File: src/rtl/multi_latency_control_unit.sv
// -----------------------------------------------------------------------------
// multi_latency_control_unit
//
// Purpose:
//   Issue-side scoreboard at the VRR->EXE boundary for variable-latency vector
//   operations. Up to NUM_SLOTS operations may be in flight at once. Each one
//   owns a single shared writeback cycle, reserved in a shift-register
//   window of depth MAX_LATENCY. The window also carries the operation tag,
//   which is reported when that writeback cycle is reached.
//
// Optional feature (macro LAGARTO_V_IN_ORDER_COMPLETION_EN):
//   Defined   - issue also halts while any older operation would complete
//               after the requesting one, so completion order equals issue
//               order.
//   Undefined - out-of-order completion is allowed. Only writeback collisions
//               and the slot budget stall issue.
//
// Ports:
//   clock_i          in   sole clock, rising edge
//   reset_i          in   synchronous reset, active-high
//   flush_i          in   discard all in-flight operations
//   issue_valid_i    in   an operation requests issue this cycle
//   issue_latency_i  in   latency L of the requesting operation (0..MAX_LATENCY-1)
//   issue_tag_i      in   tag of the requesting operation
//   halt_pipeline_o  out  combinational; issue refused this cycle
//   complete_valid_o out  an operation writes back this cycle (registered)
//   complete_tag_o   out  tag of the completing operation (registered)
//   occupancy_o      out  operations currently outstanding (registered)
//
// Issue handshake:
//   A request is presented by holding issue_valid_i high with its latency and
//   tag. It is taken at the rising edge that ends any cycle in which
//   issue_valid_i=1, halt_pipeline_o=0, flush_i=0 and reset_i=0. While halted,
//   upstream keeps the same request stable and re-presents it. A request
//   present during a flush or reset cycle is dropped without a halt.
//   halt_pipeline_o never depends on itself and is 0 whenever
//   issue_valid_i=0.
// -----------------------------------------------------------------------------
module multi_latency_control_unit #(
    parameter int MAX_LATENCY = 32,
    parameter int NUM_SLOTS   = 4,
    parameter int TAG_WIDTH   = 4
) (
    input  logic                           clock_i,
    input  logic                           reset_i,
    input  logic                           flush_i,
    input  logic                           issue_valid_i,
    input  logic [$clog2(MAX_LATENCY)-1:0] issue_latency_i,
    input  logic [TAG_WIDTH-1:0]           issue_tag_i,
    output logic                           halt_pipeline_o,
    output logic                           complete_valid_o,
    output logic [TAG_WIDTH-1:0]           complete_tag_o,
    output logic [$clog2(NUM_SLOTS):0]     occupancy_o
);

    localparam int LW = $clog2(MAX_LATENCY);
    localparam int OW = $clog2(NUM_SLOTS) + 1;
    localparam logic [LW:0]   ONE_L     = (LW+1)'(1);
    localparam logic [OW-1:0] SLOTS_MAX = OW'(NUM_SLOTS);

    // Reservation window: bit i set means some operation writes back i cycles
    // from now. Entry 0 is the writeback happening in the current cycle.
    logic [MAX_LATENCY-1:0] r_res;
    logic [TAG_WIDTH-1:0]   r_tag [MAX_LATENCY];
    logic [OW-1:0]          r_occ;

    logic [MAX_LATENCY:0]   w_res_ext;
    logic [LW:0]            w_lat_p1;
    logic                   w_conflict;
    logic                   w_full;
    logic                   w_block;
    logic                   w_accept;

    // A zero guard bit above the window lets L+1 = MAX_LATENCY index safely and
    // read as "no conflict" without a special case.
    assign w_res_ext = {1'b0, r_res};
    assign w_lat_p1  = {1'b0, issue_latency_i} + ONE_L;

    // The window shifts on the same edge that records the new reservation, so
    // the slot the new operation will occupy is currently sitting at L+1.
    assign w_conflict = w_res_ext[w_lat_p1];

    // A completion this cycle frees its slot for a simultaneous issue.
    assign w_full = (r_occ == SLOTS_MAX) && !r_res[0];

`ifdef LAGARTO_V_IN_ORDER_COMPLETION_EN
    logic [LW:0] w_lat_p2;
    logic        w_older_later;

    // Any reservation strictly above L+1 belongs to an older operation that
    // would write back after this one.
    assign w_lat_p2      = w_lat_p1 + ONE_L;
    assign w_older_later = |(w_res_ext >> w_lat_p2);
    assign w_block       = w_conflict || w_full || w_older_later;
`else
    assign w_block       = w_conflict || w_full;
`endif

    assign halt_pipeline_o = issue_valid_i && w_block && !flush_i && !reset_i;
    assign w_accept        = issue_valid_i && !w_block && !flush_i && !reset_i;

    always_ff @(posedge clock_i) begin
        if (reset_i) begin
            r_res <= '0;
            r_occ <= '0;
            for (int i = 0; i < MAX_LATENCY; i++) begin
                r_tag[i] <= '0;
            end
        end else if (flush_i) begin
            // Tags are left stale; every reader is masked by r_res.
            r_res <= '0;
            r_occ <= '0;
        end else begin
            r_res <= {1'b0, r_res[MAX_LATENCY-1:1]};
            for (int i = 0; i < MAX_LATENCY - 1; i++) begin
                r_tag[i] <= r_tag[i+1];
            end
            r_tag[MAX_LATENCY-1] <= '0;
            // The new reservation overrides the shifted value at slot L. That
            // value is known to be 0, because the conflict check passed.
            if (w_accept) begin
                r_res[issue_latency_i] <= 1'b1;
                r_tag[issue_latency_i] <= issue_tag_i;
            end
            r_occ <= r_occ + OW'(w_accept) - OW'(r_res[0]);
        end
    end

    // Bookkeeping sanity: a writeback with nothing outstanding is an underflow,
    // and the counter may never pass the slot budget.
    always_ff @(posedge clock_i) begin
        if (!reset_i) begin
            assert (!(r_res[0] && (r_occ == '0)));
            assert (r_occ <= SLOTS_MAX);
        end
    end

    assign complete_valid_o = r_res[0];
    assign complete_tag_o   = r_tag[0];
    assign occupancy_o      = r_occ;

endmodule

File: config.mk
export PLATFORM = ihp-sg13g2
export DESIGN_NAME = multi_latency_control_unit
export DESIGN_NICKNAME = d
export VERILOG_FILES = /design/src/rtl/multi_latency_control_unit.sv
export SDC_FILE = /design/constraint.sdc
export NUM_CORES = 1
export LEC_CHECK = 0
export BUFFER_PORTS_ARGS = -buffer_cell sg13g2_buf_2
export CAP_MARGIN = 30
export CORE_UTILIZATION = 62
export DETAILED_ROUTE_END_ITERATION = 10
export GPL_ROUTABILITY_DRIVEN = 0
export PLACE_DENSITY = 0.89
export SYNTH_ARGS = -nofsm -noshare
export SYNTH_HDL_FRONTEND = slang
export SYNTH_SLANG_ARGS = --single-unit
File: constraint.sdc
create_clock -name clock_i -period 1.6 [get_ports clock_i]
set_input_delay 0.08 -clock clock_i [delete_from_list [all_inputs] [get_ports clock_i]]
set_output_delay 0.08 -clock clock_i [all_outputs]
set_load 0.01 [all_outputs]
After elaboration in Yosys (flattened, before gate mapping)
Memories as Yosys holds them, arrays and structs flattened.
Cells that the tools add are included.
- register bits after elaboration: 35
- input port bits: 13
- word-level logic and storage cells: 106
- output and inout port bits: 9
- memories kept: 1
- RAM bits: 128
- memory list (name ; words ; width ; rd ports ; clocked after memory_dff ; write ports ; RTL line ; source):
    r_tag ; 32 ; 4 ; 32 ; 0 ; 33 ; 64 ; logic [TAG_WIDTH-1:0] r_tag [MAX_LATENCY];
- mux-type cells: 46
- bitwise logic cells: 34
- reductions and logical operators: 15
- order comparisons: 3
- $add $sub $neg: 3
- eq/ne operators: 1
- operators with widths (cell ; number):
    2-to-1 mux 4 bit ; 32
    OR 1 bit ; 32
    OR 31 x 32 -> 32 bit ; 1
    2-to-1 mux 31 bit ; 1
    2-to-1 mux 1 bit ; 11
    logical AND 1 bit ; 8
    < comparator 6 x 7 -> 1 bit, second input constant ; 1
    adder 5 x 1 -> 6 bit, second input constant ; 1
    binary-select mux 1 bit (select 6 bit) ; 1
    < comparator 5 x 6 -> 1 bit, second input constant ; 1
    demux 1 bit (select 5 bit) ; 1
    greater-or-equal comparator 5 x 1 -> 1 bit, second input constant ; 1
    zero test 1 bit ; 4
    adder 3 x 1 -> 3 bit ; 1
    equality test 3 bit, second input constant ; 1
    OR reduction 3 bit ; 1
    subtractor 3 x 1 -> 3 bit ; 1
    OR reduction 2 bit ; 1
    logical OR 1 bit ; 1
    NOT 1 bit ; 1

Logic depth before layout (Yosys ltp)
Gate-level depths: netlist of the first run.
- depth in word-level cells: 12
- gate-level depth with buffers: 13
- depth with buffers taken out: 8

Worst setup path before layout of the first run
OpenSTA, ideal clock, no wires.
- path type: input-to-reg
- start: input issue_latency_i[0]
- end: memory r_tag[15][0]
- stages on the path: 13
- setup slack: 0.227 ns
- data required time: 1.476 ns
- arrival time: 1.249 ns
- path buffers: 5
- setup time: 0.124 ns
- cell sequence: buf_8 -> nor2b_1 -> buf_4 -> a22oi_1 -> nand2b_1 -> and4_1 -> a21o_2 -> buf_8 -> buf_16 -> and4_1 -> buf_8 -> a221oi_1 -> a21oi_2
- RTL lines (element ; RTL line ; source):
    from (decl) ; 48 ; input logic [$clog2(MAX_LATENCY)-1:0] issue_latency_i,
    to (decl) ; 64 ;

==> results of run 1 <==
## report_power, final
group / internal, mW / switching [mW]
registers: 5.54 / 0.00477
clock network: 2.97 / 1.38
logic: 0.139 / 0.309
total: 8.64 / 1.70
## stage by stage
step	instances	area, sq um	setup WS, ps	utilization
after floorplan	1094	16600	227	-
after global placement	1168	16900	-52.7	0.696
after detailed placement	1168	16900	-111	0.696
after CTS	1224	18500	42.8	0.762
after global routing	1240	18700	-131	0.770
final	1240	18700	-81.5	0.770
## worst max-delay path: stages, from the launching register on
cell	delay, ps
sg13g2_dfrbpq_1	180
sg13g2_mux2_1	120
sg13g2_a22oi_1	70
sg13g2_nand2b_1	90
sg13g2_and4_1	160
sg13g2_a21o_2	200
sg13g2_buf_2	150
sg13g2_nand4_1	180
sg13g2_buf_4	160
sg13g2_a22oi_1	140
sg13g2_o21ai_1	100
## per-layer routing
layer	wire, um	track usage	share of wire	up-vias
Metal5	88	0.000575	0.0025	-
Metal4	3890	0.0107	0.11	7
Metal3	13600	0.175	0.39	607
Metal2	17200	0.323	0.49	3638
Metal1	-	-	-	3810
## area by class of cell
cell class,count,area share
tie cells,163,0.0631
inverters,37,0.0107
multi-input cells,633,0.321
clock buffers,49,0.0803
clock inverters,3,0.000872
flip-flops and latches,163,0.426
repair buffers,192,0.0982
## cell families (layout without fill, tap and decap cells)
logic type      Yosys count  in the layout  share of synthesized area
compound gates          189            189                      0.123
simple gates            432            432                      0.250
buf+inv                 135            281                     0.0917
other cells               1            163                   0.000472
flops                   163            163                      0.519
mux                      10             10                     0.0144
xor+xnor                  2              2                    0.00189
## sequential cells by signal, summed over array words and instances (netlist names)
signal / count
occupancy_o: 3
r_res: 32
r_tag: 128
## worst min-delay path by stage
stage	from	endpoint	slack (ps)	depth (start not counted)
floorplan	issue_valid_i	halt_pipeline_o	250	2
global placement	r_tag[17][3]	r_tag[16][3]	270	2
detailed placement	r_tag[17][3]	r_tag[16][3]	280	2
CTS	reset_i	r_tag[29][0]	90	3
global route	reset_i	r_tag[29][0]	110	3
finish	reset_i	r_tag[29][3]	120	3
## cells in the final DEF, fill, tap and decap left out, types with 23 or more instances in the layout
master           count
sg13g2_nor2_1       23
sg13g2_a22oi_1      62
sg13g2_nand2_1      92
sg13g2_o21ai_1      75
sg13g2_nand3_1     146
sg13g2_and2_1       40
sg13g2_inv_1        40
sg13g2_or2_1        46
sg13g2_tiehi       163
sg13g2_a21oi_1      38
sg13g2_dfrbpq_1    162
sg13g2_buf_2        46
sg13g2_buf_8        45
sg13g2_buf_1       112
## repair_timing
item	in CTS	in global routing
setup endpoints to repair	1	73
hold buffers	4	0
hold endpoints to repair	15	0
setup buffers	0	16
pin swaps	0	11
gates resized for setup	1	17
==> flow_summary_export.csv, run 1 <==
group,metric,value,unit
cells_and_area,multiInputGateArea,6010,sq um
timing,hold_viol,0,
cells_and_area,design.final.nets,1252,
timing,post_layout_min_period,1680,ps
synth,syn_avg_cell_area,16.5,sq um
min_path,holdCritPathClass,"input port to register",
synth,ys.flop_type,"sg13g2_dfrbpq_1",
clocking,clk_latency,370,ps
setup_path,critical_path.startpoint_type,"register",
timing,totalNegativeSetupSlack,-102,ps
setup_path,crit_fanout,8,
clocking,cts_buffers,49,
clocking,clock_sinks,163,
job,drv.max_cap_violation_count,0,
timing,timing.final.max_slew_violations,0,
die,core_area,24300,sq um
timing,slew_headroom,0.856,
clocking,cts_tree,"built",
cells_and_area,area.sequential,7990,sq um
timing,timing.final.ws_setup,-81.5,ps
setup_path,timing.reg2reg.worst_path_depth,10,
clocking,h_tree_depth,5,
routing,ant_nets,0,
die,floorplan.tapcells,0,
synth,synthesis.instances,932,
synth,yosys_warnings,1,
pwr,vdd_ir_drop_max,8.20,mV
setup_path,critical_path.startpoint,"r_res[11]",
setup_path,worst-r2r-setup-slack,-80,ps
synth,syn_area,15400,sq um
setup_path,crit_type,"register to register",
global_routing,grt_usage,0.123,
pwr,total_power,10.3,mW
synth,synth-seq-cells,163,
setup_path,rr_endpoint,"r_tag[3][1]",
die,floorplan.die.height,193,um
global_routing,grt_pass1_vias,7610,
setup_path,worst_r2r_startpoint,"r_res[11]",
synth,synth_most_common_cell,"sg13g2_dfrbpq_1",
placed_design,numPortBuffers,21,
timing,worst_hold_slack,116,ps
outcome,violations,"fanout limit, setup timing",
synth,yosysTopAreaCellShare,0.519,
die,die_area,37100,sq um
synth,synth.yosys.seq_area_share,0.519,
pwr,power.static_leakage,502,nW
clocking,worst_setup_hold_path_clk_slew,30,ps
die,initial_core_util,0.633,
timing,clock-skew-final,6.14,ps
die,top_level_ports,22,
setup_path,worst_ep_arrival_time,1920,ps
cells_and_area,layout-area-overhead-vs-synth,21.7,%
timing,max_slew.worst_pin.slew,362,ps
cells_and_area,count_of_inserted_antenna_diode_cells,0,
outcome,status,"finished with violations",
setup_path,crit_path_end,"r_tag[3][1]",
routing,routed_wire_length_per_instance,28.0,um
clocking,clock_buffer_depth,3,
placed_design,hpwlAfterDp,22700,um
timing,fanout_violations,1,
timing,post-route-period-util,1.05,
timing,setup_violations,3,
cells_and_area,fraction_of_final_layout_cells_sized_beyond_drive_strength_1,0.115,
global_routing,grt_pass1_wl,52500,um
routing,drt-vias-per-instance,6.50,
die,die_x,193,um
synth,synth_top_cells_by_count,"163 x sg13g2_dfrbpq_1, 146 x sg13g2_nand3_1, 92 x sg13g2_nand2_1",
setup_path,timing.critical_path.required,1840,ps
routing,routed_wl,34700,um
cells_and_area,fillCellCount,904,
global_routing,grt_antenna_before_repair,0,
routing,drt-pass1-iter-count,5,
setup_path,cp-end-kind,"register",
synth,post_synth_main_area_contributors,"sg13g2_dfrbpq_1 52%, sg13g2_nand3_1 8.6%, sg13g2_o21ai_1 4.4%",
routing,num_vias,8062,
synth,synth_area_leader_cell,"sg13g2_dfrbpq_1",
global_routing,grt.overflow.total,0,
timing,max_clock_freq,0.595,GHz
global_routing,pin_count_of_the_biggest_net_entering_global_routing,17,
pwr,power.density,552,nW/um^2
routing,drt_iter0_markers,836,
routing,drc,0,
timing,grt_setup_unrepaired,"yes",
clocking,clk_root_buffer_cell,"sg13g2_buf_8",
die,placementRows,41,
synth,yosysUniqueCellTypes,39,
Power figures use the tool's default switching activity.
==> inputs of run 2 (changes only) <==
--- a/config.mk
+++ b/config.mk
@@ -7,2 +7,3 @@
 export LEC_CHECK = 0
+export ABC_AREA = 0
 export BUFFER_PORTS_ARGS = -buffer_cell sg13g2_buf_2
==> constraint.sdc (replaced) <==
create_clock -name clock_i -period 1.6 [get_ports clock_i]
set_input_delay 0.32 -clock clock_i [delete_from_list [all_inputs] [get_ports clock_i]]
set_output_delay 0.32 -clock clock_i [all_outputs]
set_load 0.01 [all_outputs]
==> run 2 against run 1 <==
Net effect:
- the flow still finishes with violations (fanout limit, setup timing)
- clock power rose by 2%
- largest power group unchanged
- register-to-register slack got worse by 160 ps
- clock skew rose by 17 ps
- power is 1.8% higher
==> flow_summary_export.csv, run 2 (synthesis gave the netlist of run 1 again) <==
group,metric,value,unit
outcome,status,"finished with violations",
outcome,violations,"fanout limit, setup timing",
clocking,cts_buffers,49,
cells_and_area,final-instance-count-excl-fill,1318,
pwr,pwr-share-seq,0.526,
global_routing,grt_pass1_vias,8360,
clocking,clock_buffer_depth,3,
die,die_area,37100,sq um
cells_and_area,layout-area-overhead-vs-synth,27.8,%
cells_and_area,final_cell_mix,"165 x sg13g2_buf_1, 163 x sg13g2_tiehi, 160 x sg13g2_dfrbpq_1",
setup_path,worst-r2r-setup-slack,-240,ps
routing,drc,0,
routing,ant_nets,0,
die,top_level_ports,22,
setup_path,critPathMostFrequentCell,"sg13g2_buf_8",
setup_path,timing.critical_path.required,1800,ps
cells_and_area,design.final.nets,1330,
setup_path,critical_path.startpoint,"r_res[17]",
clocking,cts_tree,"built",
pwr,internal_power,8.70,mW
cells_and_area,fraction_of_final_layout_cells_sized_beyond_drive_strength_1,0.139,
timing,timing.final.max_slew_violations,0,
pwr,comb_power_share,0.053,
setup_path,worst_path_largest_cell_delay,230,ps
routing,drt_iter0_markers,1238,
pwr,power.density,535,nW/um^2
die,initial_core_util,0.633,
clocking,clk_root_buffer_cell,"sg13g2_buf_8",
pwr,sw_frac_of_total,0.174,
timing,fanout_violations,1,
timing,max_slew.worst_pin.slew,305,ps
placed_design,hpwlAfterDp,24300,um
timing,worst_hold_slack,233,ps
setup_path,path_delay_family,"compound AO/OA/AOI/OAI gates",
routing,wl_metal4,7990,um
global_routing,pin_count_of_the_biggest_net_entering_global_routing,17,
timing,setup_violations,148,
routing,routed_wire_length_per_instance,33.6,um
routing,metal2Wirelength,19500,um
cells_and_area,register_bank_with_the_most_flops,"r_tag",
min_path,hold_path.startpoint,"issue_tag_i[0]",
pwr,switching_power,1.83,mW
die,floorplan.die.height,193,um
pwr,clock_power_share,0.421,
routing,routed_wl,44300,um
die,floorplan.tapcells,0,
timing,post-route-period-util,1.15,
cells_and_area,mostFrequentLayoutCell,"sg13g2_buf_1",
routing,routed-wl-metal3,16600,um
pwr,power.static_leakage,472,nW
global_routing,grt.overflow.total,0,
timing,hold_viol,0,
die,placementRows,41,
die,core_area,24300,sq um
job,drv.max_cap_violation_count,0,
placed_design,dp.cells,1229,
clocking,clk_latency,390,ps
setup_path,crit_fanout,6,
timing,max_clock_freq,0.543,GHz
routing,drt-pass1-iter-count,5,
setup_path,worst_ep_arrival_time,2040,ps
global_routing,grt_pass1_wl,60700,um
die,die_x,193,um
setup_path,critical_path.startpoint_type,"register",
pwr,vdd_ir_drop_max,4.51,mV
clocking,clock_sinks,163,
timing,grt_setup_unrepaired,"yes",
global_routing,grt_usage,0.144,
timing,timing.final.ws_setup,-241,ps
setup_path,crit_path_cell_chain,"mux4_1 -> nor3_2 -> buf_1 -> nor4_2 -> nand3_1 -> a21o_2 -> buf_8 -> buf_8 -> nand4_1 -> buf_4 -> a22oi_1 -> o21ai_1",
timing,slew_headroom,0.879,
setup_path,worst_path_max_delay_cell,"sg13g2_a21o_2",
cells_and_area,count_of_inserted_antenna_diode_cells,0,
cells_and_area,flip_flop_count_of_the_largest_register_all_copies_and_words_added,128,
clocking,h_tree_depth,5,
timing,clock-skew-final,23.4,ps
pwr,total_power,10.5,mW
min_path,holdCritPathClass,"input port to register",
setup_path,worstPathBufferInverterCount,4,
placed_design,numPortBuffers,21,
setup_path,worst_r2r_startpoint,"r_res[17]",
routing,num_vias,9350,
timing,post_layout_min_period,1840,ps
setup_path,crit_type,"register to register",
global_routing,grt_antenna_before_repair,0,
routing,drt-vias-per-instance,7.09,
setup_path,cp-end-kind,"register",
clocking,worst_setup_hold_path_clk_slew,30,ps
==> run 2: layout make-up <==
| class | count | area, sq um |
|---|---|---|
| Multi-Input combinational cell | 633 | 6060 |
| Clock buffer | 49 | 1500 |
| Clock inverter | 3 | 16.3 |
| Timing Repair Buffer | 270 | 2710 |
| Sequential cell | 163 | 7990 |
| Fill cell | 781 | 4660 |
| Inverter | 37 | 201 |
| Tie cell | 163 | 1180 |
==> run 2: timing repair <==
item,in CTS,in global routing
hold buffers,0,0
pin swaps,59,21
setup endpoints to repair,63,157
setup buffers,22,19
resized for setup,35,15
==> run 2: worst reg2reg max path: cells and delay by family, from the launching register on <==
kind                   cells  stage delay [ps]
AOI/OAI and AO/OA          3              520
DFF                        1              220
buffers and inverters      4              390
and+or+nand+nor            4              320
muxes                      1              220
==> run 2: routing by layer <==
layer / global-route usage / part of all wire
Metal4: 0.0304 / 0.18
Metal3: 0.197 / 0.37
Metal2: 0.373 / 0.44
Metal5: 0.000287 / 0.0067
==> run 2: worst paths after layout <==
| kind | to | cells past startpoint |
|---|---|---|
| max | r_tag[29][3] | 12 |
| min | r_tag[30][0] | 3 |
| max reg2reg | r_tag[29][3] | 12 |
| min reg2reg | r_tag[31][3] | 2 |
==> run 2: power by group through the flow <==
stage                     clock (mW)  sequential (mW)  combinational [mW]
after floorplan                    0             5.58               0.289
after global placement             0             5.59               0.399
after detailed placement           0             5.59               0.408
after CTS                       4.35             5.54               0.462
after global routing            4.59             5.54               0.582
final                           4.43             5.54               0.557
==> run 2: per-stage QoR <==
| step | instance area [sq um] | utilization | worst slack, ps | TNS [ps] |
|---|---|---|---|---|
| 3_3_place_gp | 17500 | 0.721 | -279 | -30350 |
| 4_1_cts | 19400 | 0.798 | -135 | -1830 |
| 5_1_grt | 19700 | 0.809 | -298 | -24940 |
| 2_1_floorplan | 16600 | - | 0.550 | 0 |
| 6_report | 19700 | 0.809 | -241 | -15030 |
| 3_5_place_dp | 17500 | 0.721 | -369 | -40530 |
==> inputs of run 3 (changes only) <==
Settings changed: CORE_UTILIZATION 62 to 39, PLACE_DENSITY 0.89 to 0.62.
==> run 3 against run 2 <==
Net effect:
- the run still ends with fanout limit, setup timing unresolved
- hold slack worse by 65 ps
- combinational power down 17%
- clock skew down 5.4 ps
- fmax up 7.2%
- final area down 1.1%
- first-iteration DRC count down 75%
- sequential share of layout area up 0.44 points
- power down 1.8%
- global-route usage down 6.7 points
- largest power group unchanged
==> flow_summary_export.csv, run 3 (synthesis gave the netlist of run 1 again) <==
group,metric,value,unit
outcome,status,"finished with violations",
outcome,violations,"fanout limit, setup timing",
die,floorplan.die.height,234,um
cells_and_area,fillCellCount,2253,
cells_and_area,final-instance-count-excl-fill,1299,
cells_and_area,design.final.nets,1311,
setup_path,cp-end-kind,"output port",
timing,post_layout_min_period,1720,ps
die,floorplan.tapcells,0,
timing,fanout_violations,1,
clocking,hold_buffers,0,
global_routing,pin_count_of_the_biggest_net_entering_global_routing,17,
routing,drc,0,
die,die_x,234,um
timing,timing.final.max_slew_violations,0,
routing,drt_iter0_markers,311,
cells_and_area,count_of_inserted_antenna_diode_cells,0,
routing,routed_wire_length_per_instance,24.3,um
die,top_level_ports,22,
clocking,cts_buffers,49,
placed_design,pre_cts_ws,-403,ps
die,placementRows,52,
cells_and_area,layout-area-overhead-vs-synth,26.4,%
clocking,worst_setup_hold_path_clk_slew,30,ps
pwr,power.density,531,nW/um^2
global_routing,grt_usage,0.0778,
pwr,total_power,10.3,mW
timing,max_slew.worst_pin.slew,287,ps
cells_and_area,register_bank_with_the_most_flops,"r_tag",
timing,hold_viol,0,
cells_and_area,final_cell_mix,"163 x sg13g2_tiehi, 162 x sg13g2_dfrbpq_1, 150 x sg13g2_buf_1",
setup_path,worst-r2r-setup-slack,20,ps
die,core_area,39000,sq um
placed_design,post_placement_cell_area,17500,sq um
cells_and_area,mostFrequentLayoutCell,"sg13g2_tiehi",
setup_path,timing.critical_path.required,1280,ps
die,die_area,54600,sq um
setup_path,critical_path.startpoint,"issue_latency_i[0]",
setup_path,critical_path.startpoint_type,"input port",
timing,totalNegativeSetupSlack,-118,ps
cells_and_area,core_utilization_of_the_finished_layout,0.499,
placed_design,numPortBuffers,21,
setup_path,worst_ep_arrival_time,1400,ps
routing,ant_nets,0,
clocking,cts_tree,"built",
min_path,hold_path.startpoint,"issue_tag_i[1]",
setup_path,crit_fanout,7,
timing,slew_headroom,0.885,
global_routing,grt.overflow.total,0,
cells_and_area,flip_flop_count_of_the_largest_register_all_copies_and_words_added,128,
placed_design,hpwlAfterDp,23500,um
clocking,clk_latency,380,ps
routing,drt-pass1-iter-count,5,
die,initial_core_util,0.395,
clocking,clock_buffer_depth,3,
global_routing,grt_antenna_before_repair,0,
cells_and_area,final_area,19400,sq um
timing,timing.final.ws_setup,-118,ps
cells_and_area,fraction_of_final_layout_cells_sized_beyond_drive_strength_1,0.132,
setup_path,worst_r2r_startpoint,"r_res[9]",
job,drv.max_cap_violation_count,0,
pwr,power.static_leakage,1340,nW
timing,grt_setup_unrepaired,"yes",
timing,setup_violations,1,
timing,clock-skew-final,17.9,ps
setup_path,crit_type,"input port to output port",
routing,num_vias,7292,
timing,post-route-period-util,1.07,
routing,drt-vias-per-instance,5.61,
global_routing,grt_pass1_vias,7482,
placed_design,dp.cells,1221,
clocking,h_tree_depth,5,
cells_and_area,multiInputGateArea,6020,sq um
global_routing,grt_pass1_wl,49400,um
clocking,clock_sinks,163,
routing,routed_wl,31600,um
pwr,vdd_ir_drop_max,11.6,mV
min_path,holdCritPathClass,"input port to register",
cells_and_area,area.sequential,7990,sq um
clocking,clk_root_buffer_cell,"sg13g2_buf_8",
timing,worst_hold_slack,168,ps
timing,max_clock_freq,0.582,GHz
## run 3: where the power goes
group / switching (mW) / total, mW / internal [mW]
Sequential: 0.00428 / 5.54 / 5.54
Clock: 1.36 / 4.33 / 2.97
Combinational: 0.297 / 0.465 / 0.167
Total: 1.66 / 10.3 / 8.67
## run 3: critical path, stage by stage
cell and delay (ps):
sg13g2_buf_4 110, sg13g2_buf_8 90, sg13g2_and2_1 100, sg13g2_mux2_1 160, sg13g2_nand3b_1 60, sg13g2_buf_1 80, sg13g2_nand4_1 130, sg13g2_a21o_1 170
sg13g2_a21oi_2 70, sg13g2_buf_2 100
## run 3: worst paths after layout
kind | endpoint | depth (start not counted)
max | halt_pipeline_o | 10
min | r_tag[9][1] | 3
max reg2reg | r_res[13] | 11
min reg2reg | r_tag[31][2] | 2
## run 3: final cells by class
| class | count | share of cell area |
|---|---|---|
| Multi-Input combinational cell | 633 | 0.310 |
| Tie cell | 163 | 0.0608 |
| Inverter | 37 | 0.0104 |
| Clock buffer | 49 | 0.0773 |
| Clock inverter | 3 | 0.000840 |
| Timing Repair Buffer | 251 | 0.130 |
| Sequential cell | 163 | 0.411 |
## run 3: repair_timing
action / CTS / global route
setup buffers: 5 / 22
resized for setup: 8 / 26
cloned: 0 / 0
pin swaps: 4 / 78
setup endpoints to repair: 5 / 66
## run 3: routing by layer
layer   routed length (um)  global-route usage
Metal2               16500               0.190
Metal3               14200               0.127
Metal4                 792            0.000798
Metal5                   0                   0
